File: src/rtl/divider_mem_writeback.sv
// divider_mem_writeback
// Return path from the eight divider units to scratch memory. One group of
// eight 32-bit quotients is accepted through a valid/ready handshake, packed
// into two 128-bit words and written to consecutive scratch-memory addresses
// under memory backpressure. After NUM_GROUPS groups a sticky done flag is set.
//
// Ports:
//   clk, reset        clock; synchronous active-high reset
//   enable            gates acceptance of new groups only
//   div_valid/ready   group handshake (div_ready = idle && enable)
//   quot1..quot8      divider results, quot1 = lowest lane
//   sc_mem_wr_*       scratch-memory write request/ready/address/data
//   wb_busy           group captured, writes outstanding
//   wb_done           sticky: NUM_GROUPS groups written
//
// Optional feature: define DIVWB_CLAMP_EN to saturate every quotient to
// 8 bits (values above 0xFF stored as 0xFF) before capture.

module divider_mem_writeback #(
  parameter int          ADDR_W     = 8,
  parameter int unsigned BASE_ADDR  = 0,
  parameter int unsigned NUM_GROUPS = 32
) (
  input  logic              clk,
  input  logic              reset,
  input  logic              enable,
  input  logic              div_valid,
  output logic              div_ready,
  input  logic [31:0]       quot1,
  input  logic [31:0]       quot2,
  input  logic [31:0]       quot3,
  input  logic [31:0]       quot4,
  input  logic [31:0]       quot5,
  input  logic [31:0]       quot6,
  input  logic [31:0]       quot7,
  input  logic [31:0]       quot8,
  output logic              sc_mem_wr_en,
  input  logic              sc_mem_wr_rdy,
  output logic [ADDR_W-1:0] sc_mem_wr_addr,
  output logic [127:0]      sc_mem_wr_data,
  output logic              wb_busy,
  output logic              wb_done
);

  localparam int CNT_W = $clog2(NUM_GROUPS + 1);
  localparam logic [ADDR_W-1:0] BASE     = ADDR_W'(BASE_ADDR);
  localparam logic [CNT_W-1:0]  LAST_GRP = CNT_W'(NUM_GROUPS - 1);

  typedef enum logic [1:0] {
    IDLE  = 2'd0,
    WR_LO = 2'd1,
    WR_HI = 2'd2,
    DONE  = 2'd3
  } state_t;

  state_t               state_q, state_d;
  logic [ADDR_W-1:0]    ptr_q, ptr_d;
  logic [CNT_W-1:0]     cnt_q, cnt_d;
  logic [7:0][31:0]     quot_q, quot_d;
  logic [7:0][31:0]     quot_in_s;
  logic [7:0][31:0]     capture_s;
  logic                 wr_en_q, wr_en_d;
  logic                 busy_q, busy_d;
  logic                 done_q, done_d;
  logic [127:0]         data_q, data_d;

  // Saturate one quotient to the 8-bit range.
  function automatic logic [31:0] clamp8(input logic [31:0] q);
    if (q > 32'h0000_00FF) begin
      return 32'h0000_00FF;
    end else begin
      return q;
    end
  endfunction

  assign quot_in_s = {quot8, quot7, quot6, quot5, quot4, quot3, quot2, quot1};

  // Value stored into the quotient registers on acceptance.
  always_comb begin
    capture_s = quot_in_s;
`ifdef DIVWB_CLAMP_EN
    for (int i = 0; i < 8; i++) begin
      capture_s[i] = clamp8(quot_in_s[i]);
    end
`else
    for (int i = 0; i < 8; i++) begin
      capture_s[i] = quot_in_s[i];
    end
`endif
  end

  // The only input-to-output path; held low while reset is asserted.
  assign div_ready = (state_q == IDLE) && enable && !reset;

  // Next-state, pointer, counter and capture logic plus next output values.
  always_comb begin
    state_d = state_q;
    ptr_d   = ptr_q;
    cnt_d   = cnt_q;
    quot_d  = quot_q;
    case (state_q)
      IDLE: begin
        if (div_valid && div_ready) begin
          quot_d  = capture_s;
          state_d = WR_LO;
        end else begin
          state_d = IDLE;
        end
      end
      WR_LO: begin
        if (sc_mem_wr_rdy) begin
          ptr_d   = ptr_q + ADDR_W'(1);
          state_d = WR_HI;
        end else begin
          state_d = WR_LO;
        end
      end
      WR_HI: begin
        if (sc_mem_wr_rdy) begin
          ptr_d   = ptr_q + ADDR_W'(1);
          cnt_d   = cnt_q + CNT_W'(1);
          state_d = (cnt_q == LAST_GRP) ? DONE : IDLE;
        end else begin
          state_d = WR_HI;
        end
      end
      DONE: begin
        state_d = DONE;
      end
      default: begin
        state_d = IDLE;
      end
    endcase

    // Outputs are registered from the next state so they track state_q.
    wr_en_d = (state_d == WR_LO) || (state_d == WR_HI);
    busy_d  = wr_en_d;
    done_d  = (state_d == DONE);
    case (state_d)
      WR_LO:   data_d = {quot_d[3], quot_d[2], quot_d[1], quot_d[0]};
      WR_HI:   data_d = {quot_d[7], quot_d[6], quot_d[5], quot_d[4]};
      default: data_d = 128'd0;
    endcase
  end

  // State, datapath and registered outputs with synchronous reset.
  always_ff @(posedge clk) begin
    if (reset) begin
      state_q <= IDLE;
      ptr_q   <= BASE;
      cnt_q   <= '0;
      quot_q  <= '0;
      wr_en_q <= 1'b0;
      busy_q  <= 1'b0;
      done_q  <= 1'b0;
      data_q  <= 128'd0;
    end else begin
      state_q <= state_d;
      ptr_q   <= ptr_d;
      cnt_q   <= cnt_d;
      quot_q  <= quot_d;
      wr_en_q <= wr_en_d;
      busy_q  <= busy_d;
      done_q  <= done_d;
      data_q  <= data_d;
    end
  end

  assign sc_mem_wr_en   = wr_en_q;
  assign sc_mem_wr_addr = ptr_q;
  assign sc_mem_wr_data = data_q;
  assign wb_busy        = busy_q;
  assign wb_done        = done_q;

endmodule
File: config.mk
export PLATFORM = ihp-sg13g2
export DESIGN_NAME = divider_mem_writeback
export DESIGN_NICKNAME = d
export VERILOG_FILES = /design/src/rtl/divider_mem_writeback.sv
export SDC_FILE = /design/constraint.sdc
export NUM_CORES = 1
export LEC_CHECK = 0
export BUFFER_PORTS_ARGS = -buffer_cell sg13g2_buf_2
export CORE_MARGIN = 20
export CORE_UTILIZATION = 55
export CTS_CLUSTER_DIAMETER = 120
export DETAILED_ROUTE_END_ITERATION = 12
export PLACE_DENSITY = 0.79
export SYNTH_ARGS = -nofsm -noshare
export SYNTH_HDL_FRONTEND = slang
export SYNTH_SLANG_ARGS = --single-unit
File: constraint.sdc
create_clock -name clk -period 1.45 [get_ports clk]
set_input_delay 0.145 -clock clk [delete_from_list [all_inputs] [get_ports clk]]
set_output_delay 0.145 -clock clk [all_outputs]
set_load 0.02 [all_outputs]
; Yosys cells after proc, flatten, opt, wreduce, memory -nomap -nowiden
; Cells that the tools add are included.
[word_totals]
regBits = 402
in_bits = 261
out_inout_bits = 140
wordCells = 40
[classes]
addsub = 2
n_eq_ne = 7
muxes = 8
n_reduce_logical = 9
[op_table]
columns = op, count
row1 = $mux W256, 2
row2 = $pmux W128 S2, 1
row3 = $add A8 B1 Y8 const B, 1
row4 = $eq A2 B2 Y1 const B, 4
row5 = $pmux W2 S4, 1
row6 = $add A6 B1 Y6 const B, 1
row7 = $eq A6 B5 Y1 const B, 1
row8 = $mux W2, 3
row9 = $eq A2 B1 Y1 const B, 2
row10 = $reduce_and A2 Y1, 2
row11 = $logic_and A1 B1 Y1, 3
row12 = $logic_not A2 Y1, 1
row13 = $reduce_or A2 Y1, 1
row14 = $logic_not A1 Y1, 1
row15 = $logic_or A1 B1 Y1, 1
row16 = $mux W1, 1

; Depth between registers and ports, before layout
; Gate-level depths: netlist (run 1).
[depth]
depth_word = 8
depth_mapped = 8
ltp_nobuf = 4

; Worst setup path before layout (run 1)
; Ideal clock, no wire load.
[synth_timing]
path_kind = reg-to-reg
from = reg state_q[1]
to = reg data_q[107], in the netlist sc_mem_wr_data[107]
setup_ns = 0.126
arrival_ns = 0.877
required_ns = 1.324
slack_ns = 0.447
path_stages_with_launch = 9
path_buffers = 4
period_less_slack_ns = 1.003
path_cell_list = dfrbpq_1 buf_8 nor2b_2 and2_1 buf_8 buf_16 buf_8 a22oi_1 a21oi_1
[synth_via]
elab_chain_len = 8
elab_cells_between_ends = 14
classes_between = 5 x eq/ne / 5 x mux / 4 x reduce/logical
[synth_lines]
columns = item, line_no
row1 = "start, declared", 56  ; state_t state_q, state_d;
row2 = "start signal, assigned", 158  ; state_q <= state_d;
row3 = $logic_not A2 Y1, "93, 101"
row4 = $logic_and A1 B1 Y1 (2 in series), 93  ; assign div_ready = (state_q == IDLE) && enable && !reset;
row5 = $logic_and A1 B1 Y1, 103  ; if (div_valid && div_ready) begin
row6 = $mux W1, 103
row7 = $pmux W2 S4, 101  ; case (state_q)
row8 = $eq A2 B2 Y1 / $eq A2 B1 Y1 (equally long branches), 139  ; case (state_d)
row9 = $pmux W128 S2 *, 139
row10 = "end signal, assigned", 165  ; data_q <= data_d;
row11 = "end, declared", 65  ; logic [127:0] data_q, data_d;
; Every way passes the cells marked *; elsewhere a longest branch is shown, timed or not.
; A chain may end at the register's enable or synchronous reset.

; Worst setup path in the final report (run 1)
[layout_timing]
from = reg state_q[0]
to = reg quot_q[139] (netlist bit)
[layout_via]
elab_chain_len = 6
[layout_lines]
columns = item, line_no
row1 = $logic_not A2 Y1 *, "93, 101"
row2 = $logic_and A1 B1 Y1 (2 in series), 93
row3 = $logic_and A1 B1 Y1, 103
row4 = $mux W256, 103
row5 = $mux W256 *, 101
row6 = "end signal, assigned", 161  ; quot_q <= quot_d;
row7 = "end, declared", 59  ; logic [7:0][31:0] quot_q, quot_d;
; Marks and branches as above.

==> impl_metrics.toml, run 1 <==
[setup_path]
cp_max_fo = 7
worstPathCellList = "nor2_2, and4_1, buf_8, buf_1, buf_2, nand2_1, a21oi_1"
critPathCaptureType = "register"
critPathMaxStageDelay_ps = 230
r2r_start = "state_q[0]"
required_ps = 1640
reg2reg_to = "quot_q[139]"
start_kind = "register"
reg2regPathDepth = 7
ff2ff_setup_slack_ps = 70
worstPathArrival_ps = 1570
crit_type = "register to register"
critical_path.slowest_cell = "dfrbpq_1"

[clocking]
clk_pin_slew_worst_paths_ps = 30
cts_sinks = 402
clk_latency_ps = 340
cts_buffers = 60
clockBufferDepth = 3
root_buffer = "buf_8"
cts_tree = "done"
htreeDepth = 3

[worst_hold_path]
hold_path_end = "quot_q[96]"
min_path_type = "input port to register"
worstHoldPathCells = 3
min-delay-start = "quot4[0]"

[finish]
fin_nets = 3227
diodes = 0
mostFrequentLayoutCell = "nand2_1"
area_growth_pct = 38.9
nFillCells = 2155
final_cell_mix = "489 x nand2_1, 430 x buf_2, 402 x tiehi"
drive_gt1_frac = 0.188
stdcell_area_um2 = 46700

[logic_synthesis]
synthCells = 1783
avgSynthCellArea_um2 = 18.9
yosys.cell_types.count = 29
yosysSeqAreaShare = 0.586
netlist_area_um2 = 33600
yosys_warnings = 1
synth-seq-cells = 402

[floorplanning]
dieHeight_um = 287
coreArea_um2 = 59700
start_util = 0.563
dieArea_um2 = 82500
ioPinCount = 401
die_w_um = 287
rows = 64
taps = 0

[sta]
relSlewSlack = 0.866
period_minus_slack_ps = 1380
maxSlewViolCount = 0
tns_ps = 0
clock_skew_ps = 14.9
setup_viol = 0
hold_viol_final = 0
drv_fanout = 0
worstMarginPinSlew_ps = 336
rsz0062_at_grt = "false"
max_freq_mhz = 725
fin_crit_sh = 0.951

[drt]
dr.first_iter.drc_count = 1294
totalWireLength_mm = 87.5
first_pass_iters = 5
wl_per_cell_um = 29.5
route.vias.total = 17400
ant_nets = 0
viasPerCell = 5.86
drc = 0

[power]
power.leakage_nw = 1220
p_total_w = 0.0267
p_per_area_nw_per_um2 = 572
ir_worst_vdd_mv = 19.2

[global_routing]
gr-total-overflow = 0
grt_max_degree = 9
grt_pass1_wl_mm = 129
grt_pass1_vias = 17300
grt_usage = 0.135
antenna_found_initial = 0

[place]
portBuffers = 400
postPlaceCellArea_um2 = 40200
routabilityCongestion = 0.569
dp_hpwl_mm = 59.5

[job]
maxCapViolCount = 0

[run_status]
status = "complete, no violations"
## worst max path at each step
stage / to / cells after the start / slack [ps] / startpoint
3_3_place_gp: sc_mem_wr_data[42] / 7 / 100 / state_q[1]
4_1_cts: sc_mem_wr_data[81] / 7 / 40 / state_q[1]
3_5_place_dp: sc_mem_wr_data[43] / 7 / 70 / state_q[1]
6_report: quot_q[139] / 7 / 70 / state_q[0]
2_1_floorplan: sc_mem_wr_data[107] / 8 / 450 / state_q[1]
5_1_grt: quot_q[153] / 7 / 7 / state_q[0]
## cells in the mapped netlist (all sizes together)
| library cell | n | area [um2] |
|---|---|---|
| dfrbpq | 402 | 19700 |
| xor2 | 4 | 58.1 |
| nor2b | 2 | 21.8 |
| a21oi | 388 | 3520 |
| and4 | 2 | 29.0 |
| nand3 | 3 | 27.2 |
| nor2 | 17 | 127 |
| o21ai | 3 | 27.2 |
| nor4 | 1 | 10.9 |
| buf | 153 | 2160 |
| xnor2 | 10 | 145 |
| nor3 | 5 | 45.4 |
| nand4 | 5 | 54.4 |
| nand2 | 517 | 3850 |
| and3 | 2 | 25.4 |
| or3 | 1 | 12.7 |
| mux2 | 128 | 2320 |
| tiehi | 1 | 7.26 |
| inv | 6 | 32.7 |
| nand3b | 1 | 12.7 |
| and2 | 4 | 36.3 |
| a22oi | 128 | 1390 |
## layout make-up
cell class                      count  area (um2)  area share
Clock buffer                       66        2800      0.0599
Tie cell                          402        2920      0.0625
Timing Repair Buffer              873        9510       0.204
Sequential cell                   402       19700       0.422
Multi-Input combinational cell   1221       11700       0.251
Inverter                            6        32.7    0.000700
## layer usage
| layer | vias up | track usage | part of all wire | wire [um] |
|---|---|---|---|---|
| Metal5 | - | 0 | 0.00037 | 32 |
| Metal1 | 8428 | - | - | - |
| Metal2 | 8188 | 0.362 | 0.54 | 47400 |
| Metal4 | 7 | 0.0108 | 0.068 | 5920 |
| Metal3 | 778 | 0.185 | 0.39 | 34200 |
## sequential cells by signal (all words and copies together), names as in the netlist
register        cells
wb_busy             1
wb_done             1
sc_mem_wr_addr      8
cnt_q               6
quot_q            256
sc_mem_wr_data    128
state_q             2
## power by group
group          switching, W  internal (W)  total (W)
clock               0.00331       0.00612    0.00943
combinational      0.000880      0.000879    0.00176
sequential         0.000113        0.0154     0.0155
total               0.00430        0.0224     0.0267
## cells by family after synthesis
logic type / after synthesis / synth area share
buffers and inverters: 159 / 0.0652
DFF: 402 / 0.586
other: 1 / 0.000216
muxes: 128 / 0.0691
xor gates and xnor gates: 14 / 0.00605
and+or+nand+nor: 560 / 0.127
AOI/OAI and AO/OA: 519 / 0.147
## through the flow
step | setup slack [ps] | std cells | util | hold WS [ps]
4_1_cts | 41.8 | 2962 | 0.780 | 0.0299
3_3_place_gp | 104 | 2675 | 0.673 | 285
6_report | 71.3 | 2970 | 0.782 | 29.8
3_5_place_dp | 70.5 | 2678 | 0.673 | 290
5_1_grt | 6.78 | 2970 | 0.782 | 0.657
2_1_floorplan | 447 | 2184 | - | 250
## critical path: cells and delay by family (launching register included)
kind                   cells  cell delay (ps)
AOI/OAI and AO/OA          1              140
DFF                        1              230
and+or+nand+nor            3              430
buffers and inverters      3              450
## what timing repair did
action                                 CTS  global route
setup endpoints to repair                0            39
endpoints found under the hold margin  293             7
hold buffers                           218             7
setup buffers                            0             1
gates resized for setup                  0             8
Power figures use the tool's default switching activity.
==> run 2: changes to the inputs <==
--- a/config.mk
+++ b/config.mk
@@ -11,6 +11,8 @@
 export CTS_CLUSTER_DIAMETER = 120
 export DETAILED_ROUTE_END_ITERATION = 12
 export PLACE_DENSITY = 0.79
+export RECOVER_POWER = 100
+export SLEW_MARGIN = 20
 export SYNTH_ARGS = -nofsm -noshare
 export SYNTH_HDL_FRONTEND = slang
 export SYNTH_SLANG_ARGS = --single-unit
==> constraint.sdc (replaced) <==
create_clock -name clk -period 1.36 [get_ports clk]
set_input_delay 0.136 -clock clk [delete_from_list [all_inputs] [get_ports clk]]
set_output_delay 0.136 -clock clk [all_outputs]
set_load 0.02 [all_outputs]
==> impl_metrics.toml, run 2 (same netlist as run 1, synthesis figures left out) <==
[run_status]
status = "complete, no violations"

[setup_path]
crit_type = "register to register"
reg2reg_to = "sc_mem_wr_data[21]"
critPathCaptureType = "register"
path_common_cell = "buf_1"
cp.depth = 7
ff2ff_setup_slack_ps = 60
reg2regPathDepth = 7
cp_top_family = "buffers and inverters"
crit_buf_inv = 3
cp_max_fo = 7
worstPathArrival_ps = 1500
worstPathCellList = "nor2b_1, and2_1, buf_8, buf_1, buf_1, a22oi_1, a21oi_1"
start_kind = "register"
required_ps = 1560
critical_path.slowest_cell = "dfrbpq_1"
critPathMaxStageDelay_ps = 210
r2r_start = "state_q[1]"

[power]
p_total_w = 0.0284
ir_worst_vdd_mv = 14.5
power.leakage_nw = 1190
p_per_area_nw_per_um2 = 610

[place]
dp_hpwl_mm = 59.2
place_ws_ps = 32.0
portBuffers = 400
postPlaceCellArea_um2 = 40300
routabilityCongestion = 0.565

[finish]
fin_nets = 3252
mostFrequentLayoutCell = "nand2_1"
diodes = 0
largest_reg_flops = 256
final_cell_mix = "502 x nand2_1, 402 x dfrbpq_1, 402 x tiehi"
stdcell_area_um2 = 46600
nFillCells = 2294
area_growth_pct = 38.7
drive_gt1_frac = 0.137
largest-register = "quot_q"

[drt]
totalWireLength_mm = 87.8
ant_nets = 0
wl_per_cell_um = 29.3
first_pass_iters = 5
dr.first_iter.drc_count = 1330
viasPerCell = 5.85
route.vias.total = 17500
drc = 0

[sta]
tns_ps = 0
fin_crit_sh = 0.958
period_minus_slack_ps = 1300
maxSlewViolCount = 0
holdWs_ps = 17.1
setup_viol = 0
setup_slack_ps = 57.4
hold_viol_final = 0
worstMarginPinSlew_ps = 328
max_freq_mhz = 768
drv_fanout = 0
relSlewSlack = 0.869
clock_skew_ps = 11.7

[clocking]
cts_tree = "done"
cts_buffers = 60
cts_sinks = 402
clockBufferDepth = 3
htreeDepth = 3
clk_latency_ps = 340
root_buffer = "buf_8"
clk_pin_slew_worst_paths_ps = 30

[floorplanning]
taps = 0
coreArea_um2 = 59700
start_util = 0.563
ioPinCount = 401
dieHeight_um = 287
rows = 64
dieArea_um2 = 82500
die_w_um = 287

[global_routing]
use_metal2 = 0.364
grt_max_degree = 9
grt_busiest_layer = "Metal2"
antenna_found_initial = 0
grtUsagemetal4 = 0.0146
gr-total-overflow = 0
metal3_usage = 0.184
grt_pass1_wl_mm = 130
grt_usage = 0.135
grt_pass1_vias = 17300

[worst_hold_path]
min_path_type = "input port to register"
min-delay-start = "quot7[31]"
hold_path_end = "quot_q[223]"
worstHoldPathCells = 3

[job]
maxCapViolCount = 0
==> run 2: stage by stage <==
stage	instances	utilization
after CTS	2990	0.785
after global placement	2693	0.675
after global routing	2995	0.781
after floorplan	2184	-
after detailed placement	2694	0.675
final	2995	0.781
==> run 2: repair_timing <==
item | CTS | global route
gates resized for setup | 0 | 11
hold buffers | 230 | 3
setup endpoints to repair | 0 | 38
hold endpoints to repair | 318 | 3
setup buffers | 0 | 2
==> run 2: worst max path at each step <==
stage / startpoint / end / slack [ps]
after CTS: state_q[1] / sc_mem_wr_data[67] / 20
after floorplan: state_q[1] / sc_mem_wr_data[107] / 360
after global placement: state_q[1] / sc_mem_wr_data[82] / 110
after global routing: state_q[1] / quot_q[160] / -40
after detailed placement: reset / sc_mem_wr_data[67] / 30
final: state_q[1] / sc_mem_wr_data[21] / 60
==> run 2: layer usage <==
layer / vias to the layer above / wire length (um)
Metal5: - / 83
Metal3: 840 / 33700
Metal4: 13 / 6780
Metal2: 8189 / 47200
Metal1: 8484 / -
==> run 2: final cells by class <==
cell class / instances / area [um2] / area share
Sequential cell: 402 / 19700 / 0.422
Multi-Input combinational cell: 1221 / 11700 / 0.251
Timing Repair Buffer: 898 / 9500 / 0.204
Tie cell: 402 / 2920 / 0.0626
Clock buffer: 66 / 2800 / 0.0600
Inverter: 6 / 32.7 / 0.000700
==> run 2: tightest hold or removal path, stage by stage <==
cell and delay [ps]:
buf_2 60, nand2_1 50, a21oi_1 60
==> run 2: where the power goes <==
part	switching [W]	total, W	internal, W
sequential	0.000118	0.0165	0.0164
clock	0.00349	0.0100	0.00653
combinational	0.000940	0.00188	0.000937
==> run 3: changes to the inputs <==
--- a/config.mk
+++ b/config.mk
@@ -7,10 +7,10 @@
 export LEC_CHECK = 0
 export BUFFER_PORTS_ARGS = -buffer_cell sg13g2_buf_2
 export CORE_MARGIN = 20
-export CORE_UTILIZATION = 55
+export CORE_UTILIZATION = 35
 export CTS_CLUSTER_DIAMETER = 120
 export DETAILED_ROUTE_END_ITERATION = 12
-export PLACE_DENSITY = 0.79
+export PLACE_DENSITY = 0.53
 export RECOVER_POWER = 100
 export SLEW_MARGIN = 20
 export SYNTH_ARGS = -nofsm -noshare
==> impl_metrics.toml, run 3 (same netlist as run 1, synthesis figures left out) <==
[finish]
final_core_util = 0.486
fin_nets = 3191
drive_gt1_frac = 0.144
stdcell_area_um2 = 46000
largest_reg_flops = 256
mostFrequentLayoutCell = "nand2_1"
largest-register = "quot_q"
diodes = 0
nFillCells = 5528
area_growth_pct = 36.9
final_cell_mix = "504 x nand2_1, 402 x tiehi, 401 x dfrbpq_1"

[drt]
wl_metal4_um = 775
first_pass_iters = 5
route.vias.total = 15400
route.metal3.wl_mm = 35.6
viasPerCell = 5.25
ant_nets = 0
drc = 0
wl_per_cell_um = 27.1
dr.first_iter.drc_count = 582
totalWireLength_mm = 79.4
drt-metal2-wl_mm = 43.1

[place]
routabilityCongestion = 0.553
portBuffers = 400
postPlaceCellArea_um2 = 40400
dp_hpwl_mm = 62.8

[clocking]
clk_pin_slew_worst_paths_ps = 30
cts_sinks = 402
clockBufferDepth = 3
htreeDepth = 3
clk_latency_ps = 290
cts_tree = "done"
root_buffer = "buf_16"
cts_buffers = 60

[sta]
period_minus_slack_ps = 1250
drv_fanout = 0
worstMarginPinSlew_ps = 376
rsz0062_at_grt = "false"
fin_crit_sh = 0.921
max_freq_mhz = 798
hold_viol_final = 0
setup_viol = 0
relSlewSlack = 0.850
clock_skew_ps = 7.42
maxSlewViolCount = 0

[floorplanning]
dieHeight_um = 350
taps = 0
die_w_um = 350
start_util = 0.355
coreArea_um2 = 94800
ioPinCount = 401
rows = 81
dieArea_um2 = 122000

[setup_path]
worstPathArrival_ps = 1410
ff2ff_setup_slack_ps = 110
start_kind = "register"
critPathCaptureType = "register"
reg2reg_to = "sc_mem_wr_data[58]"
cp_max_fo = 7
r2r_start = "state_q[0]"
crit_type = "register to register"
required_ps = 1520
reg2regPathDepth = 8

[global_routing]
gr-total-overflow = 0
grt_pass1_wl_mm = 119
grt_pass1_vias = 16800
antenna_found_initial = 0
grt_max_degree = 9
grt_usage = 0.0829

[power]
p_per_area_nw_per_um2 = 629
seqPwrFrac = 0.571
p_total_w = 0.0289
power.leakage_nw = 3320
swShare = 0.159
p_int_w = 0.0243
combPwrFrac = 0.060
power_frac_clock = 0.369
p_sw_w = 0.00459
ir_worst_vdd_mv = 22.5

[worst_hold_path]
hold_path_end = "quot_q[189]"
min_path_type = "input port to register"
worstHoldPathCells = 3
min-delay-start = "quot6[29]"

[job]
maxCapViolCount = 0

[run_status]
status = "complete, no violations"
[run 3: cell types whose count changed in the layout (fill, tap and decap cells not counted), moves of 2 or more]
cell / previous run / this run
buf_4: 7 / 11
nand2_1: 502 / 504
buf_1: 341 / 315
nand2_2: 15 / 13
nor2b_2: 0 / 2
nor2b_1: 2 / 0
buf_8: 26 / 21
buf_2: 300 / 308
a21oi_1: 386 / 388
a21oi_2: 2 / 0
dlygate4sd3_1: 233 / 182
buf_16: 57 / 66
[run 3: how the worst max path moves through the flow]
stage / cells past startpoint / slack [ps] / to / start
2_1_floorplan: 8 / 360 / sc_mem_wr_data[107] / state_q[1]
3_3_place_gp: 6 / 60 / sc_mem_wr_data[12] / reset
3_5_place_dp: 8 / -30 / sc_mem_wr_data[90] / state_q[0]
4_1_cts: 8 / 40 / sc_mem_wr_data[90] / state_q[0]
5_1_grt: 8 / 10 / quot_q[222] / state_q[1]
6_report: 8 / 110 / sc_mem_wr_data[58] / state_q[0]
[run 3: power by group through the flow]
stage / Clock (W) / Combinational (W) / Sequential, W
CTS: 0.0108 / 0.00174 / 0.0165
global placement: 0 / 0.00141 / 0.0166
floorplan: 0 / 0.000809 / 0.0167
global route: 0.0112 / 0.00190 / 0.0165
finish: 0.0107 / 0.00172 / 0.0165
detailed placement: 0 / 0.00141 / 0.0167
[run 3: worst max-delay path, cell delays in order (launching register included)]
cell	delay [ps]
dfrbpq_1	180
buf_2	110
nor2b_2	60
and2_1	150
buf_8	120
buf_1	180
buf_1	140
a22oi_1	80
a21oi_1	100
[run 3: through the flow]
stage               std cells  worst slack [ps]  setup TNS, ps  hold WS (ps)
global route             2935              13.5              0          5.30
CTS                      2933              39.6              0        0.0450
floorplan                2184               357              0           241
detailed placement       2686             -25.5          -55.2           288
finish                   2935               107              0          44.1
global placement         2685              61.5              0           285
[run 3: final cells by class]
class,count,area (um2),area share
clock buffers,66,2990,0.0650
repair buffers,837,8710,0.189
tie cells,402,2920,0.0634
flip-flops and latches,402,19700,0.428
clock inverters,1,5.44,0.000118
multi-input cells,1221,11700,0.254
inverters,6,32.7,0.000710
[run 3: per-layer routing]
metal	up-vias	share of wire	track usage
Metal1	8365	-	-
Metal5	-	0	0
Metal2	6918	0.54	0.201
Metal3	119	0.45	0.136
Metal4	0	0.0098	0.00107
[run 3: what timing repair did]
item                                    CTS  global route
pin swaps                                 0             1
hold buffers                            180             2
gates resized for setup                   1            16
setup buffers                             0             0
endpoints found under the hold margin   234             2
endpoints found under the setup margin    6            92
